[config.mk]
export PLATFORM = ihp-sg13g2
export DESIGN_NAME = sr_latch_driver
export DESIGN_NICKNAME = d
export VERILOG_FILES = /design/src/rtl/sr_drv_pkg.sv /design/src/rtl/sr_pulse_timer.sv /design/src/rtl/sr_latch_driver.sv
export SDC_FILE = /design/constraint.sdc
export NUM_CORES = 1
export LEC_CHECK = 0
export BUFFER_PORTS_ARGS = -buffer_cell sg13g2_buf_4
export CORE_AREA = 18 18 81 84
export CTS_CLUSTER_SIZE = 8
export DETAILED_ROUTE_END_ITERATION = 8
export DIE_AREA = 0 0 99 102
export SYNTH_ARGS = -nofsm -noshare
export SYNTH_HDL_FRONTEND = slang
export SYNTH_SLANG_ARGS = --single-unit
[constraint.sdc]
create_clock -name clk -period 1.3 [get_ports clk]
set_clock_uncertainty 0.15 [all_clocks]
set_input_delay 0.325 -clock clk [delete_from_list [all_inputs] [get_ports clk]]
set_output_delay 0.325 -clock clk [all_outputs]
set_load 0.05 [all_outputs]
[src/rtl/sr_drv_pkg.sv]
// Shared types and helpers for the SR latch command driver: FSM state
// encodings and the timer width calculation.
package sr_drv_pkg;

    localparam logic [1:0] ST_IDLE_ENC  = 2'd0;
    localparam logic [1:0] ST_PULSE_ENC = 2'd1;
    localparam logic [1:0] ST_GAP_ENC   = 2'd2;

    typedef enum logic [1:0] {
        IDLE  = ST_IDLE_ENC,
        PULSE = ST_PULSE_ENC,
        GAP   = ST_GAP_ENC
    } sr_drv_state_t;

    function automatic int cnt_width(input int pulse_w, input int gap_w);
        int m;
        m = (pulse_w > gap_w) ? pulse_w : gap_w;
        return $clog2(m + 1);
    endfunction

endpackage

[src/rtl/sr_pulse_timer.sv]
// Loadable down-counter shared by the PULSE and GAP phases; done marks the
// final cycle of the loaded interval and the count never wraps below zero.
module sr_pulse_timer #(
    parameter int CNT_W = 2
) (
    input  logic             clk,
    input  logic             reset,
    input  logic             i_load,
    input  logic [CNT_W-1:0] i_load_val,
    input  logic             i_run,
    output logic             o_done
);

    logic [CNT_W-1:0] r_cnt;

    always_ff @(posedge clk) begin
        if (reset) begin
            r_cnt <= '0;
        end else if (i_load) begin
            r_cnt <= i_load_val;
        end else if (i_run && (r_cnt != '0)) begin
            r_cnt <= r_cnt - CNT_W'(1);
        end
    end

    assign o_done = (r_cnt <= CNT_W'(1));

endmodule

[src/rtl/sr_latch_driver.sv]
// Converts set/clear commands into timed s/r + enable pulses with dead time.
// Optional latch feedback checker enabled by defining SR_LATCH_FB_CHECK_EN.
module sr_latch_driver
    import sr_drv_pkg::*;
#(
    parameter int PULSE_W = 2,
    parameter int GAP_W   = 1
) (
    input  logic clk,
    input  logic reset,
    input  logic cmd_valid,
    input  logic cmd_set,
    output logic cmd_ready,
    output logic s,
    output logic r,
    output logic enable,
    output logic q_model,
    output logic busy
`ifdef SR_LATCH_FB_CHECK_EN
    ,
    input  logic q_fb,
    input  logic qb_fb,
    output logic fb_err
`endif
);

    localparam int CNT_W = cnt_width(PULSE_W, GAP_W);
    localparam logic [CNT_W-1:0] PULSE_LD = CNT_W'(PULSE_W);
    localparam logic [CNT_W-1:0] GAP_LD   = CNT_W'(GAP_W);

    sr_drv_state_t    r_state;
    logic             r_cap;
    logic             r_s;
    logic             r_r;
    logic             r_en;
    logic             r_q;
    logic             r_busy;
    logic             r_ready;
    logic             w_load;
    logic [CNT_W-1:0] w_load_val;
    logic             w_run;
    logic             w_done;

    always_comb begin
        w_load     = 1'b0;
        w_load_val = PULSE_LD;
        case (r_state)
            IDLE: begin
                if (cmd_valid && (cmd_set != r_q)) begin
                    w_load = 1'b1;
                end
            end
            PULSE: begin
                if (w_done && (GAP_W != 0)) begin
                    w_load     = 1'b1;
                    w_load_val = GAP_LD;
                end
            end
            default: ;
        endcase
    end

    assign w_run = (r_state != IDLE);

    sr_pulse_timer #(.CNT_W(CNT_W)) u_timer (
        .clk        (clk),
        .reset      (reset),
        .i_load     (w_load),
        .i_load_val (w_load_val),
        .i_run      (w_run),
        .o_done     (w_done)
    );

    // s and r are only ever written as a complementary pair or both low.
    always_ff @(posedge clk) begin
        if (reset) begin
            r_state <= IDLE;
            r_cap   <= 1'b0;
            r_s     <= 1'b0;
            r_r     <= 1'b0;
            r_en    <= 1'b0;
            r_q     <= 1'b0;
            r_busy  <= 1'b0;
            r_ready <= 1'b1;
        end else begin
            case (r_state)
                IDLE: begin
                    if (cmd_valid && (cmd_set != r_q)) begin
                        r_cap   <= cmd_set;
                        r_s     <= cmd_set;
                        r_r     <= ~cmd_set;
                        r_en    <= 1'b1;
                        r_busy  <= 1'b1;
                        r_ready <= 1'b0;
                        r_state <= PULSE;
                    end
                end
                PULSE: begin
                    if (w_done) begin
                        r_q  <= r_cap;
                        r_s  <= 1'b0;
                        r_r  <= 1'b0;
                        r_en <= 1'b0;
                        if (GAP_W == 0) begin
                            r_busy  <= 1'b0;
                            r_ready <= 1'b1;
                            r_state <= IDLE;
                        end else begin
                            r_state <= GAP;
                        end
                    end
                end
                GAP: begin
                    if (w_done) begin
                        r_busy  <= 1'b0;
                        r_ready <= 1'b1;
                        r_state <= IDLE;
                    end
                end
                default: begin
                    r_s     <= 1'b0;
                    r_r     <= 1'b0;
                    r_en    <= 1'b0;
                    r_busy  <= 1'b0;
                    r_ready <= 1'b1;
                    r_state <= IDLE;
                end
            endcase
        end
    end

    assign cmd_ready = r_ready;
    assign s         = r_s;
    assign r         = r_r;
    assign enable    = r_en;
    assign q_model   = r_q;
    assign busy      = r_busy;

`ifdef SR_LATCH_FB_CHECK_EN
    logic r_fb_pulsed;
    logic r_fb_idle_d;
    logic r_fb_err;

    // Feedback is compared only from the second IDLE cycle after a pulse,
    // giving the latch a cycle to settle after enable drops.
    always_ff @(posedge clk) begin
        if (reset) begin
            r_fb_pulsed <= 1'b0;
            r_fb_idle_d <= 1'b0;
            r_fb_err    <= 1'b0;
        end else begin
            r_fb_idle_d <= (r_state == IDLE);
            if (r_state != IDLE) begin
                r_fb_pulsed <= 1'b1;
            end
            if ((r_state == IDLE) && r_fb_idle_d && r_fb_pulsed &&
                ((q_fb != r_q) || (qb_fb != ~r_q))) begin
                r_fb_err <= 1'b1;
            end
        end
    end

    assign fb_err = r_fb_err;
`endif

endmodule

# Word-level counts from Yosys, hierarchy flattened
# Index checks and enable logic that the tools add are counted.
# word_totals
register_bits	11
word_cells	53
output_inout_bits	6
inputBits	4
# classes
n_addsub	1
order_cmp	1
n_eq_ne	6
n_bitwise	3
n_reduce_logical	11
muxes	22
# op_table
operator	n
1-bit case mux with 3 select lines	5
2-bit two-way mux	7
3-bit AND reduction	3
1-bit two-way mux	8
2-bit case mux with 3 select lines	1
2-bit nonzero test	3
2-bit by 1-bit != test with 1-bit output, second input constant	2
2-bit AND reduction	2
1-bit NOT	3
2-bit by 1-bit == test with 1-bit output, second input constant	1
2-bit == test, second input constant	1
2-bit by 1-bit <= comparator with 1-bit output, second input constant	1
1-bit logical AND	2
2-bit logical NOT	1
2-bit != test, second input constant	1
1-bit case mux with 2 select lines	1
2-bit by 1-bit subtractor with 2-bit output, second input constant	1
1-bit != test	1

# Logic depth before layout (Yosys ltp)
# Gate-level depths: netlist of run 1.
# logic_depth
ltp_word	5
ltp_mapped	4
ltp_nobuf	3

# Hierarchy
# From an unflattened synthesis of run 1, not the netlist that was laid out.
# hier_totals
hier_cells	67
hier_area_um2	1043.2
# by_module_without_submodules
module	instances	cells_each	area_per_inst_um2
sr_latch_driver	1	54	849.1
sr_pulse_timer	1	13	194.1

# Worst setup path after synthesis of run 1
# No wires, ideal clock.
# synth_path
path_type	flip-flop to flip-flop
start	reg r_q (netlist: q_model)
end	reg r_ready (netlist: cmd_ready)
n_path_buf	0
arrival_time_ps	831
path_slack_ps	196
synth_period_minus_slack_ps	1104
stages_incl_launch_ff	4
cell_sequence	dfrbpq_1 > xor2_1 > and3_2 > o21ai_1
# synth_via
elab_chain_cells	4
# synth_lines
element	line_no	rtl
from (decl)	sr_latch_driver.sv:36	logic r_q;
from (signal assigned)	sr_latch_driver.sv:100	r_q <= r_cap;
1-bit != test	sr_latch_driver.sv:88	if (cmd_valid && (cmd_set != r_q)) begin
1-bit logical AND	sr_latch_driver.sv:88	
2-bit != test (no line)	-	
3-bit AND reduction (no line)	-	
to (signal assigned)	sr_latch_driver.sv:84	r_ready <= 1'b1;
to (signal assigned)	sr_latch_driver.sv:94	r_ready <= 1'b0;
to (signal assigned)	sr_latch_driver.sv:106	r_ready <= 1'b1;
to (decl)	sr_latch_driver.sv:38	logic r_ready;
# No other way between the ends.
# A chain may end at the register's enable or synchronous reset.

# Worst setup path in the final report of run 1
# layout_path
start	reg r_q (netlist: q_model)
end	reg r_r (netlist: r)
# layout_via
elab_chain_cells	4
# layout_lines
element	line_no	rtl
1-bit != test	sr_latch_driver.sv:88	
1-bit logical AND	sr_latch_driver.sv:88	
2-bit != test (no line)	-	
3-bit AND reduction (no line)	-	
to (signal assigned)	sr_latch_driver.sv:91	r_r <= ~cmd_set;
to (decl)	sr_latch_driver.sv:34	logic r_r;
# No other way between the ends.

==> impl_metrics.csv, run 1 <==
group,metric,value,unit
power,switching_share,0.196,
global_route,globalRoutemetal3Util,0.0420,
critical_path,worstSetupEndpoint,"r",
power,combPwrFrac,0.123,
logic_synthesis,synth_most_common_cell,"dfrbpq_1",
global_route,grt_pass1_vias,491,
layout,regArea,539,um2
power,switchingPower,0.000136,W
logic_synthesis,synth-main-ff-cell,"dfrbpq_1",
global_route,antenna_found_initial,0,
cts,cts_tree,"done",
route,drt_iter0_drc,37,
flow_run,drv_cap,0,
sta,fanout_violations,0,
die,start_util,0.243,
logic_synthesis,syn_inst,59,
logic_synthesis,ys_seq_area_frac,0.553,
critical_path,cp_max_fo,6,
run_status,status,"finished, final reports clean",
layout,multiInputGateArea,405,um2
power,clkPwrFrac,0.178,
sta,maxSlewViolCount,0,
cts,clockBufferDepth,2,
cts,cts_setup_buffers,0,
die,die_area,10100,um2
layout,drive_gt1_frac,0.155,
power,seq_power_share,0.699,
min_path,hp-class,"input pin to flip-flop",
sta,min_period,1.06,ns
global_route,use_metal4,0,
layout,finalInstanceArea,1220,um2
route,drc,0,
cts,cts.repair.resized,0,
power,intPower,0.000557,W
critical_path,path_class,"flip-flop to flip-flop",
sta,finalCritPeriodShare,0.815,
logic_synthesis,yosys_warnings,1,
route,routed-via-count,464,
sta,holdWs,0.146,ns
route,dr.pass1.iters,4,
layout,area_delta_synth_final,25.7,%
critical_path,reg2reg_to,"r",
route,wl,1690,um
place,post-dp-hpwl,1310,um
die,die_x,99,um
global_route,busiest_layer,"Metal2",
cts,h-tree-depth,1,
global_route,grtUsagemetal2,0.0668,
route,ant_nets,0,
critical_path,crit_path_start,"q_model",
critical_path,critPathLaunchType,"flip-flop",
logic_synthesis,synthTopCellsByArea,"dfrbpq_1, o21ai_1, a21oi_1",
sta,finalHoldViolCount,0,
critical_path,worstReg2RegStart,"q_model",
die,core_area,4010,um2
place,gp_congestion,0.469,
logic_synthesis,yosysTopAreaCellShare,0.553,
global_route,grt_pass1_wl,2840,um
sta,rsz0062_at_grt,"false",
logic_synthesis,syn_area,974,um2
cts,cts_buffers,3,
layout,layout.nets,89,
place,post_dp_cell_area,1190,um2
cts,clkLatencyLatePin,0.17,ns
cts,clk_pin_slew,0.07,ns
critical_path,cp.arrival,0.96,ns
logic_synthesis,syn_avg_cell_area,16.5,um2
place,port_buffers,9,
critical_path,reg2reg_slack,0.24,ns
logic_synthesis,synth_area_leader_cell,"dfrbpq_1",
power,irDropWorstVdd,3030,uV
layout,nFillCells,283,
global_route,grt-ovfl-total,0,
sta,slew_headroom,0.908,
cts,cts-root-buf,"buf_2",
global_route,grt_max_degree,9,
power,p_leak,176,nW
sta,worst_slew_pin_slew,0.231,ns
logic_synthesis,ys_types,19,
logic_synthesis,synth_common_cells,"dfrbpq_1, o21ai_1, a21oi_1",
sta,fmax,944,MHz
sta,setup_tns,0,ns
critical_path,rr_worst_depth,3,
critical_path,crit_path_end_kind,"flip-flop",
sta,fin_ws,0.240,ns
route,post_drt_wl_per_cell,20.2,um
layout,n_antenna_cell,0,
logic_synthesis,synth_seq_cells,11,
place,pre_cts_ws,0.104,ns
power,power_density,566,nW/um2
global_route,grt_use_total,0.0266,
die,ios,10,
critical_path,cp.required,1.20,ns
sta,setup_viol,0,
die,row_count,17,
cts,cts-hold-fix-buffers,0,
route,vias_per_cell,5.52,
die,taps,0,
die,die_h,102,um
cts,cts.sinks,11,
cells in the final DEF (no fill, tap or decap), types with 3 or more instances in the layout:
cell type	count
dfrbpq_1	11
tiehi	11
buf_4	9
o21ai_1	8
a21oi_1	7
nor2b_1	6
nor2_1	4
inv_1	4
nand2b_1	3
nand2_1	3
buf_2	3
buf_1	3
power by group through the flow:
stage | logic [W] | clock network (W) | registers, W
finish | 0.0000851 | 0.000124 | 0.000484
global route | 0.0000931 | 0.000141 | 0.000485
CTS | 0.0000851 | 0.000127 | 0.000484
detailed placement | 0.0000847 | 0 | 0.000493
global placement | 0.0000843 | 0 | 0.000493
floorplan | 0.0000364 | 0 | 0.000510
critical path, stage by stage, from the launching register on:
cell      delay [ns]
dfrbpq_1        0.23
xor2_1          0.24
and3_2          0.23
o21ai_1         0.08
layout make-up:
type | count | area share
sequential | 11 | 0.440
timing repair buffer | 12 | 0.124
tie | 11 | 0.0652
multi-input combinational | 43 | 0.330
inverter | 3 | 0.0133
clock buffer | 3 | 0.0222
clock inverter | 1 | 0.00444
per-layer routing:
layer	vias to the layer above	wire, um	part of all wire
Metal2	201	914	0.54
Metal4	0	30	0.018
Metal3	10	748	0.44
Metal1	253	-	-
Metal5	-	0	0
worst min path at each step:
stage | start | endpoint | slack (ns) | cells past startpoint
floorplan | r_cap | r_cap | 0.12 | 2
global placement | r_cap | r_cap | 0.15 | 2
detailed placement | r_cap | r_cap | 0.16 | 2
CTS | reset | r_state[0] | 0.14 | 2
global route | reset | r_state[0] | 0.14 | 2
finish | reset | r_state[0] | 0.15 | 2
registers in the layout, indices dropped and copies added (netlist names):
name	cells
r_state	2
u_timer.r_cnt	2
busy	1
cmd_ready	1
enable	1
q_model	1
r	1
r_cap	1
s	1
metrics by stage:
step,total power [W],std cells,utilization
6_report,0.000693,84,0.305
3_5_place_dp,0.000578,80,0.297
3_3_place_gp,0.000577,80,0.297
5_1_grt,0.000719,84,0.305
4_1_cts,0.000697,84,0.305
2_1_floorplan,0.000546,69,-
cells by family after synthesis:
logic type                after synthesis  synth area share
xor gates and xnor gates                1            0.0149
and+or+nand+nor                        23             0.209
AOI/OAI and AO/OA                      19             0.192
other                                   1           0.00745
DFF                                    11             0.553
buffers and inverters                   4            0.0242
Power figures use the tool's default switching activity.
==> run 2: changes to the inputs <==
==> constraint.sdc (replaced) <==
create_clock -name clk -period 0.9 [get_ports clk]
set_clock_uncertainty 0.15 [all_clocks]
set_input_delay 0.225 -clock clk [delete_from_list [all_inputs] [get_ports clk]]
set_output_delay 0.225 -clock clk [all_outputs]
set_load 0.05 [all_outputs]
==> run 2 against run 1 <==
Effect of this change:
- critical endpoint is now s
- the flow now finishes with violations (setup timing)
- core utilization rose by 3.2 points
- largest cell class unchanged
- sequential share of layout area fell by 3.9 points
- fmax rose by 11%
==> impl_metrics.csv, run 2 (synthesis results as in run 1) <==
group,metric,value,unit
critical_path,path_cells,"xor2_1 -> and3_2 -> o21ai_1",
sta,min_period,0.954,ns
place,gp_congestion,0.454,
route,drt_iter0_drc,40,
critical_path,critPathLaunchType,"flip-flop",
sta,holdWs,0.101,ns
cts,h-tree-depth,1,
die,taps,0,
flow_run,drv_cap,0,
layout,layout.nets,97,
route,post_drt_wl_per_cell,19.2,um
global_route,grt_pass1_vias,477,
critical_path,crit_path_start,"q_model",
global_route,grt_pass1_wl,2860,um
layout,final_common_cell,"tiehi",
layout,n_antenna_cell,0,
die,start_util,0.243,
critical_path,path_class,"flip-flop to flip-flop",
global_route,antenna_found_initial,0,
layout,area_delta_synth_final,38.9,%
sta,fmax,1050,MHz
sta,slew_headroom,0.931,
power,power_density,756,nW/um2
place,post-dp-hpwl,1390,um
route,drc,0,
place,port_buffers,9,
route,ant_nets,0,
sta,rsz0062_at_grt,"true",
sta,finalHoldViolCount,0,
global_route,grt-ovfl-total,0,
global_route,grt_use_total,0.0266,
cts,cts.sinks,11,
critical_path,worstReg2RegStart,"q_model",
cts,cts_tree,"done",
cts,cts-root-buf,"buf_2",
die,ios,10,
power,irDropWorstVdd,2800,uV
sta,maxSlewViolCount,0,
layout,mostFrequentLayoutCells,"tiehi, dfrbpq_1, o21ai_1, buf_2, buf_1",
run_status,violations,"setup timing",
cts,clk_pin_slew,0.07,ns
power,totalPowerFinal,0.00102,W
min_path,holdCritStartpoint,"cmd_valid",
route,dr.pass1.iters,4,
sta,fin_ws,-0.0539,ns
run_status,status,"complete, but fails checks",
cts,clockBufferDepth,2,
sta,setup_viol,10,
die,row_count,17,
power,p_leak,172,nW
layout,drive_gt1_frac,0.272,
critical_path,cp.required,0.80,ns
layout,nFillCells,268,
critical_path,cp.arrival,0.85,ns
route,wl,1760,um
route,routed-via-count,467,
critical_path,slowest_delay,0.22,ns
cts,cts_buffers,3,
critical_path,crit_path_end_kind,"flip-flop",
layout,finalInstanceArea,1350,um2
sta,worst_slew_pin_slew,0.173,ns
sta,finalCritPeriodShare,1.06,
die,core_area,4010,um2
layout,final_core_util,0.338,
die,die_x,99,um
sta,fanout_violations,0,
min_path,hp-class,"input pin to flip-flop",
place,post_dp_cell_area,1260,um2
global_route,grt_max_degree,9,
critical_path,cp_max_fo,5,
die,die_area,10100,um2
critical_path,crit_slowest_cell,"and3_2",
route,vias_per_cell,5.08,
die,die_h,102,um
layout,top_regs,"r_state (2), u_timer.r_cnt (2)",
cts,cts_setup_buffers,0,
cts,clkLatencyLatePin,0.17,ns
## run 2: changes by cell type in the layout (fill, tap and decap cells not counted)
cell	delta
buf_1	+3
dfrbpq_2	+2
nor2b_1	-1
dfrbpq_1	-2
nor2_2	+2
buf_2	+5
buf_4	-4
a21oi_1	-2
nor2_1	-2
nor2b_2	+1
a21oi_2	+2
buf_8	+4
## run 2: worst max-delay path: cells and delay by family, from the launching register on
family	cells	cell delay, ns
simple gates	1	0.22
compound gates	1	0.08
xor+xnor	1	0.18
flops	1	0.20
## run 2: report_power, final
part / switching [W] / internal (W)
clock network: 0.000102 / 0.0000700
logic: 0.0000823 / 0.0000677
registers: 0.0000126 / 0.000689
total: 0.000197 / 0.000827
## run 2: area by class of cell
type / count / area, um2 / share of cell area
Sequential cell: 11 / 543 / 0.401
Clock buffer: 3 / 27.2 / 0.0201
Timing Repair Buffer: 20 / 256 / 0.189
Inverter: 3 / 16.3 / 0.0121
Multi-Input combinational cell: 43 / 426 / 0.315
Tie cell: 11 / 79.8 / 0.0590
Clock inverter: 1 / 5.44 / 0.00402
## run 2: repair_timing
action	4_1_cts	5_1_grt
endpoints found under the setup margin	10	14
hold buffers	0	0
resized for setup	4	7
pin swaps	2	2
## run 2: final timing paths
path,cells after the start,slack [ns],to
setup reg to reg,3,-0.05,s
hold reg to reg,2,0.17,r_cap
hold / removal,3,0.10,r
setup / recovery,3,-0.05,s
## run 2: stage by stage
stage          TNS [ns]  instances  worst slack (ns)
2_1_floorplan    -0.555         69           -0.0828
3_3_place_gp      -1.02         88            -0.131
3_5_place_dp      -1.18         88            -0.148
4_1_cts          -0.406         92           -0.0554
5_1_grt          -0.978         92            -0.117
6_report         -0.363         92           -0.0539
## run 2: routing by layer
metal,vias up,GRT usage,share of wire,routed length [um]
Metal5,-,0,0,0
Metal4,0,0,0.010,18
Metal3,10,0.0386,0.38,669
Metal2,189,0.0710,0.61,1070
Metal1,268,-,-,-
==> run 3: changes to the inputs <==
--- a/config.mk
+++ b/config.mk
@@ -5,11 +5,16 @@
 export SDC_FILE = /design/constraint.sdc
 export NUM_CORES = 1
 export LEC_CHECK = 0
+export ABC_AREA = 1
 export BUFFER_PORTS_ARGS = -buffer_cell sg13g2_buf_4
+export CELL_PAD_IN_SITES_DETAIL_PLACEMENT = 1
+export CELL_PAD_IN_SITES_GLOBAL_PLACEMENT = 2
 export CORE_AREA = 18 18 81 84
 export CTS_CLUSTER_SIZE = 8
 export DETAILED_ROUTE_END_ITERATION = 8
 export DIE_AREA = 0 0 99 102
+export PLACE_DENSITY_LB_ADDON = 0.1
 export SYNTH_ARGS = -nofsm -noshare
 export SYNTH_HDL_FRONTEND = slang
 export SYNTH_SLANG_ARGS = --single-unit
+export TNS_END_PERCENT = 20
==> run 3 against run 2 <==
Effect of this change:
- the flow still finishes with violations (setup timing)
- critical endpoint is now busy
- core utilization rose by 4.5 points
- die area did not move
- fmax grew 1.1%
- sequential share of layout area decreased by 4.3 points
- cell count rose by 20%
- critical path type unchanged
- clock-buffer cell count stayed put
- global-route usage grew 0.44 points
- worst hold slack better by 0.042 ns
- non-clock buffer count up 8
- synthesized cell count up 15%
==> impl_metrics.csv, run 3 <==
group,metric,value,unit
layout,mostFrequentLayoutCells,"buf_1, nand2_1, tiehi, nand2_2, inv_1",
min_path,hp-class,"input pin to flip-flop",
logic_synthesis,ys_types,14,
sta,worst_slew_pin_slew,0.138,ns
layout,n_antenna_cell,0,
sta,setup_viol,9,
die,die_area,10100,um2
place,port_buffers,9,
critical_path,crit_path_end_kind,"flip-flop",
critical_path,path_class,"flip-flop to flip-flop",
sta,fmax,1060,MHz
sta,rsz0062_at_grt,"true",
die,core_area,4010,um2
sta,holdWs,0.143,ns
die,ios,10,
critical_path,cp.arrival,0.84,ns
die,die_x,99,um
layout,layout.nets,115,
cts,cts-root-buf,"buf_2",
cts,clockBufferDepth,2,
cts,clk_pin_slew,0.06,ns
logic_synthesis,synth_common_cells,"nand2_1, a21oi_1, dfrbpq_1",
critical_path,rr_worst_depth,6,
power,totalPowerFinal,0.00113,W
critical_path,path_cells,"nand2_2 -> nand2_2 -> nor2_2 -> nand2_2 -> buf_8 -> a21oi_2",
global_route,grt_pass1_vias,542,
cts,cts_tree,"done",
critical_path,slowest_delay,0.22,ns
critical_path,worst-path-buf-inv,1,
global_route,grt_max_degree,9,
route,metal4WireLength,28,um
logic_synthesis,synthTopCellsByArea,"dfrbpq_1, a21oi_1, nand2_1",
sta,setup_tns,-0.334,ns
cts,cts_buffers,3,
critical_path,worstSetupEndpoint,"busy",
run_status,status,"complete, but fails checks",
logic_synthesis,ys_seq_area_frac,0.524,
layout,instances_no_fill,110,
logic_synthesis,syn_inst,68,
route,post_drt_wl_per_cell,18.0,um
cts,cts.sinks,11,
cts,clkLatencyLatePin,0.17,ns
route,ant_nets,0,
sta,finalHoldViolCount,0,
layout,final_core_util,0.383,
critical_path,crit_slowest_cell,"dfrbpq_2",
die,row_count,17,
route,dr.pass1.iters,3,
route,dr_wl_metal3,853,um
route,wl,1980,um
place,place_inst,101,
logic_synthesis,yosysTopAreaCellShare,0.524,
power,power_density,738,nW/um2
die,start_util,0.257,
cts,cts-hold-fix-buffers,0,
power,irDropWorstVdd,3130,uV
logic_synthesis,synth_most_common_cell,"nand2_1",
global_route,grt_use_total,0.0310,
critical_path,worstReg2RegStart,"q_model",
cts,h-tree-depth,1,
route,drt_iter0_drc,19,
sta,fanout_violations,0,
critical_path,reg2reg_to,"busy",
layout,drive_gt1_frac,0.409,
power,p_leak,155,nW
route,routed-via-count,535,
critical_path,worst-path-stages,6,
place,post-dp-hpwl,1550,um
logic_synthesis,synth_seq_cells,11,
logic_synthesis,syn_area,1030,um2
sta,slew_headroom,0.945,
critical_path,crit_path_start,"q_model",
logic_synthesis,synth_area_leader_cell,"dfrbpq_1",
run_status,violations,"setup timing",
critical_path,reg2reg_slack,-0.04,ns
critical_path,cp.required,0.80,ns
place,gp_congestion,0.454,
layout,area_delta_synth_final,49.2,%
layout,final_common_cell,"buf_1",
logic_synthesis,synth-main-ff-cell,"dfrbpq_1",
critical_path,cpMostUsedCell,"nand2_2",
route,drc,0,
route,vias_per_cell,4.86,
logic_synthesis,syn_avg_cell_area,15.1,um2
sta,maxSlewViolCount,0,
critical_path,crit_family,"simple AND/OR/NAND/NOR gates",
route,drt-metal2-wl,1100,um
sta,fin_ws,-0.0437,ns
logic_synthesis,yosys_warnings,1,
sta,min_period,0.944,ns
critical_path,critPathLaunchType,"flip-flop",
layout,top_regs,"r_state (2), u_timer.r_cnt (2)",
flow_run,drv_cap,0,
sta,finalCritPeriodShare,1.05,
critical_path,cp_max_fo,4,
global_route,antenna_found_initial,0,
global_route,grt-ovfl-total,0,
die,taps,0,
global_route,grt_pass1_wl,3230,um
die,die_h,102,um
## run 3: cell types whose count changed in the layout (fill, tap and decap cells not counted), moves of 2 or more
cell | previous run | this run
a21o_1 | 2 | 0
a21oi_2 | 2 | 5
buf_1 | 6 | 14
buf_4 | 5 | 3
buf_8 | 4 | 7
dfrbpq_1 | 9 | 5
dfrbpq_2 | 2 | 6
inv_1 | 4 | 8
nand2_1 | 3 | 11
nand2_2 | 0 | 10
nand2b_1 | 3 | 0
nand4_1 | 2 | 0
nor2b_1 | 5 | 2
o21ai_1 | 8 | 3
## run 3: final cells by class
type / instances / area (um2)
tie: 11 / 79.8
timing repair buffer: 28 / 347
clock inverter: 1 / 5.44
clock buffer: 3 / 27.2
multi-input combinational: 48 / 481
sequential: 11 / 550
inverter: 8 / 45.4
fill: 294 / 2470
## run 3: worst min path at each step
| stage | slack, ns | depth (start not counted) | end | start |
|---|---|---|---|---|
| 2_1_floorplan | 0.12 | 2 | r_cap | r_cap |
| 3_3_place_gp | 0.15 | 2 | busy | busy |
| 3_5_place_dp | 0.15 | 2 | r | r |
| 4_1_cts | 0.13 | 4 | u_timer.r_cnt[0] | reset |
| 5_1_grt | 0.12 | 4 | u_timer.r_cnt[0] | reset |
| 6_report | 0.14 | 4 | u_timer.r_cnt[0] | reset |
## run 3: through the flow
stage / cell area, um2 / setup WS, ns
after detailed placement: 1350 / -0.144
after CTS: 1470 / -0.0640
after global placement: 1350 / -0.130
after floorplan: 1100 / -0.0350
after global routing: 1530 / -0.108
final: 1530 / -0.0437
## run 3: power breakdown
part | switching (W) | total, W | internal, W
combinational | 0.000124 | 0.000235 | 0.000111
sequential | 0.0000187 | 0.000723 | 0.000705
clock | 0.000105 | 0.000175 | 0.0000700
total | 0.000248 | 0.00113 | 0.000886
## run 3: kinds of logic after synthesis
family / count (synthesis) / share of synthesized area
AO/OA/AOI/OAI: 14 / 0.123
buffers and inverters: 8 / 0.0423
flip-flops: 11 / 0.524
other: 1 / 0.00705
AND/OR/NAND/NOR: 34 / 0.303
## run 3: timing repair
| item | 4_1_cts | 5_1_grt |
|---|---|---|
| pin swaps | 1 | 8 |
| endpoints found under the setup margin | 13 | 17 |
| setup buffers | 1 | 4 |
| gates cloned | 0 | 0 |
| resized for setup | 13 | 10 |
## run 3: per-layer routing
layer	global-route usage	vias up	part of all wire
Metal1	-	300	-
Metal2	0.0785	231	0.55
Metal3	0.0483	4	0.43
Metal4	0	0	0.014
Metal5	0	-	0
## run 3: worst reg2reg max path, stage delays in order, from the launching register on
cell and delay (ns):
dfrbpq_2 0.22, nand2_2 0.04, nand2_2 0.04, nor2_2 0.10, nand2_2 0.11, buf_8 0.11
a21oi_2 0.05
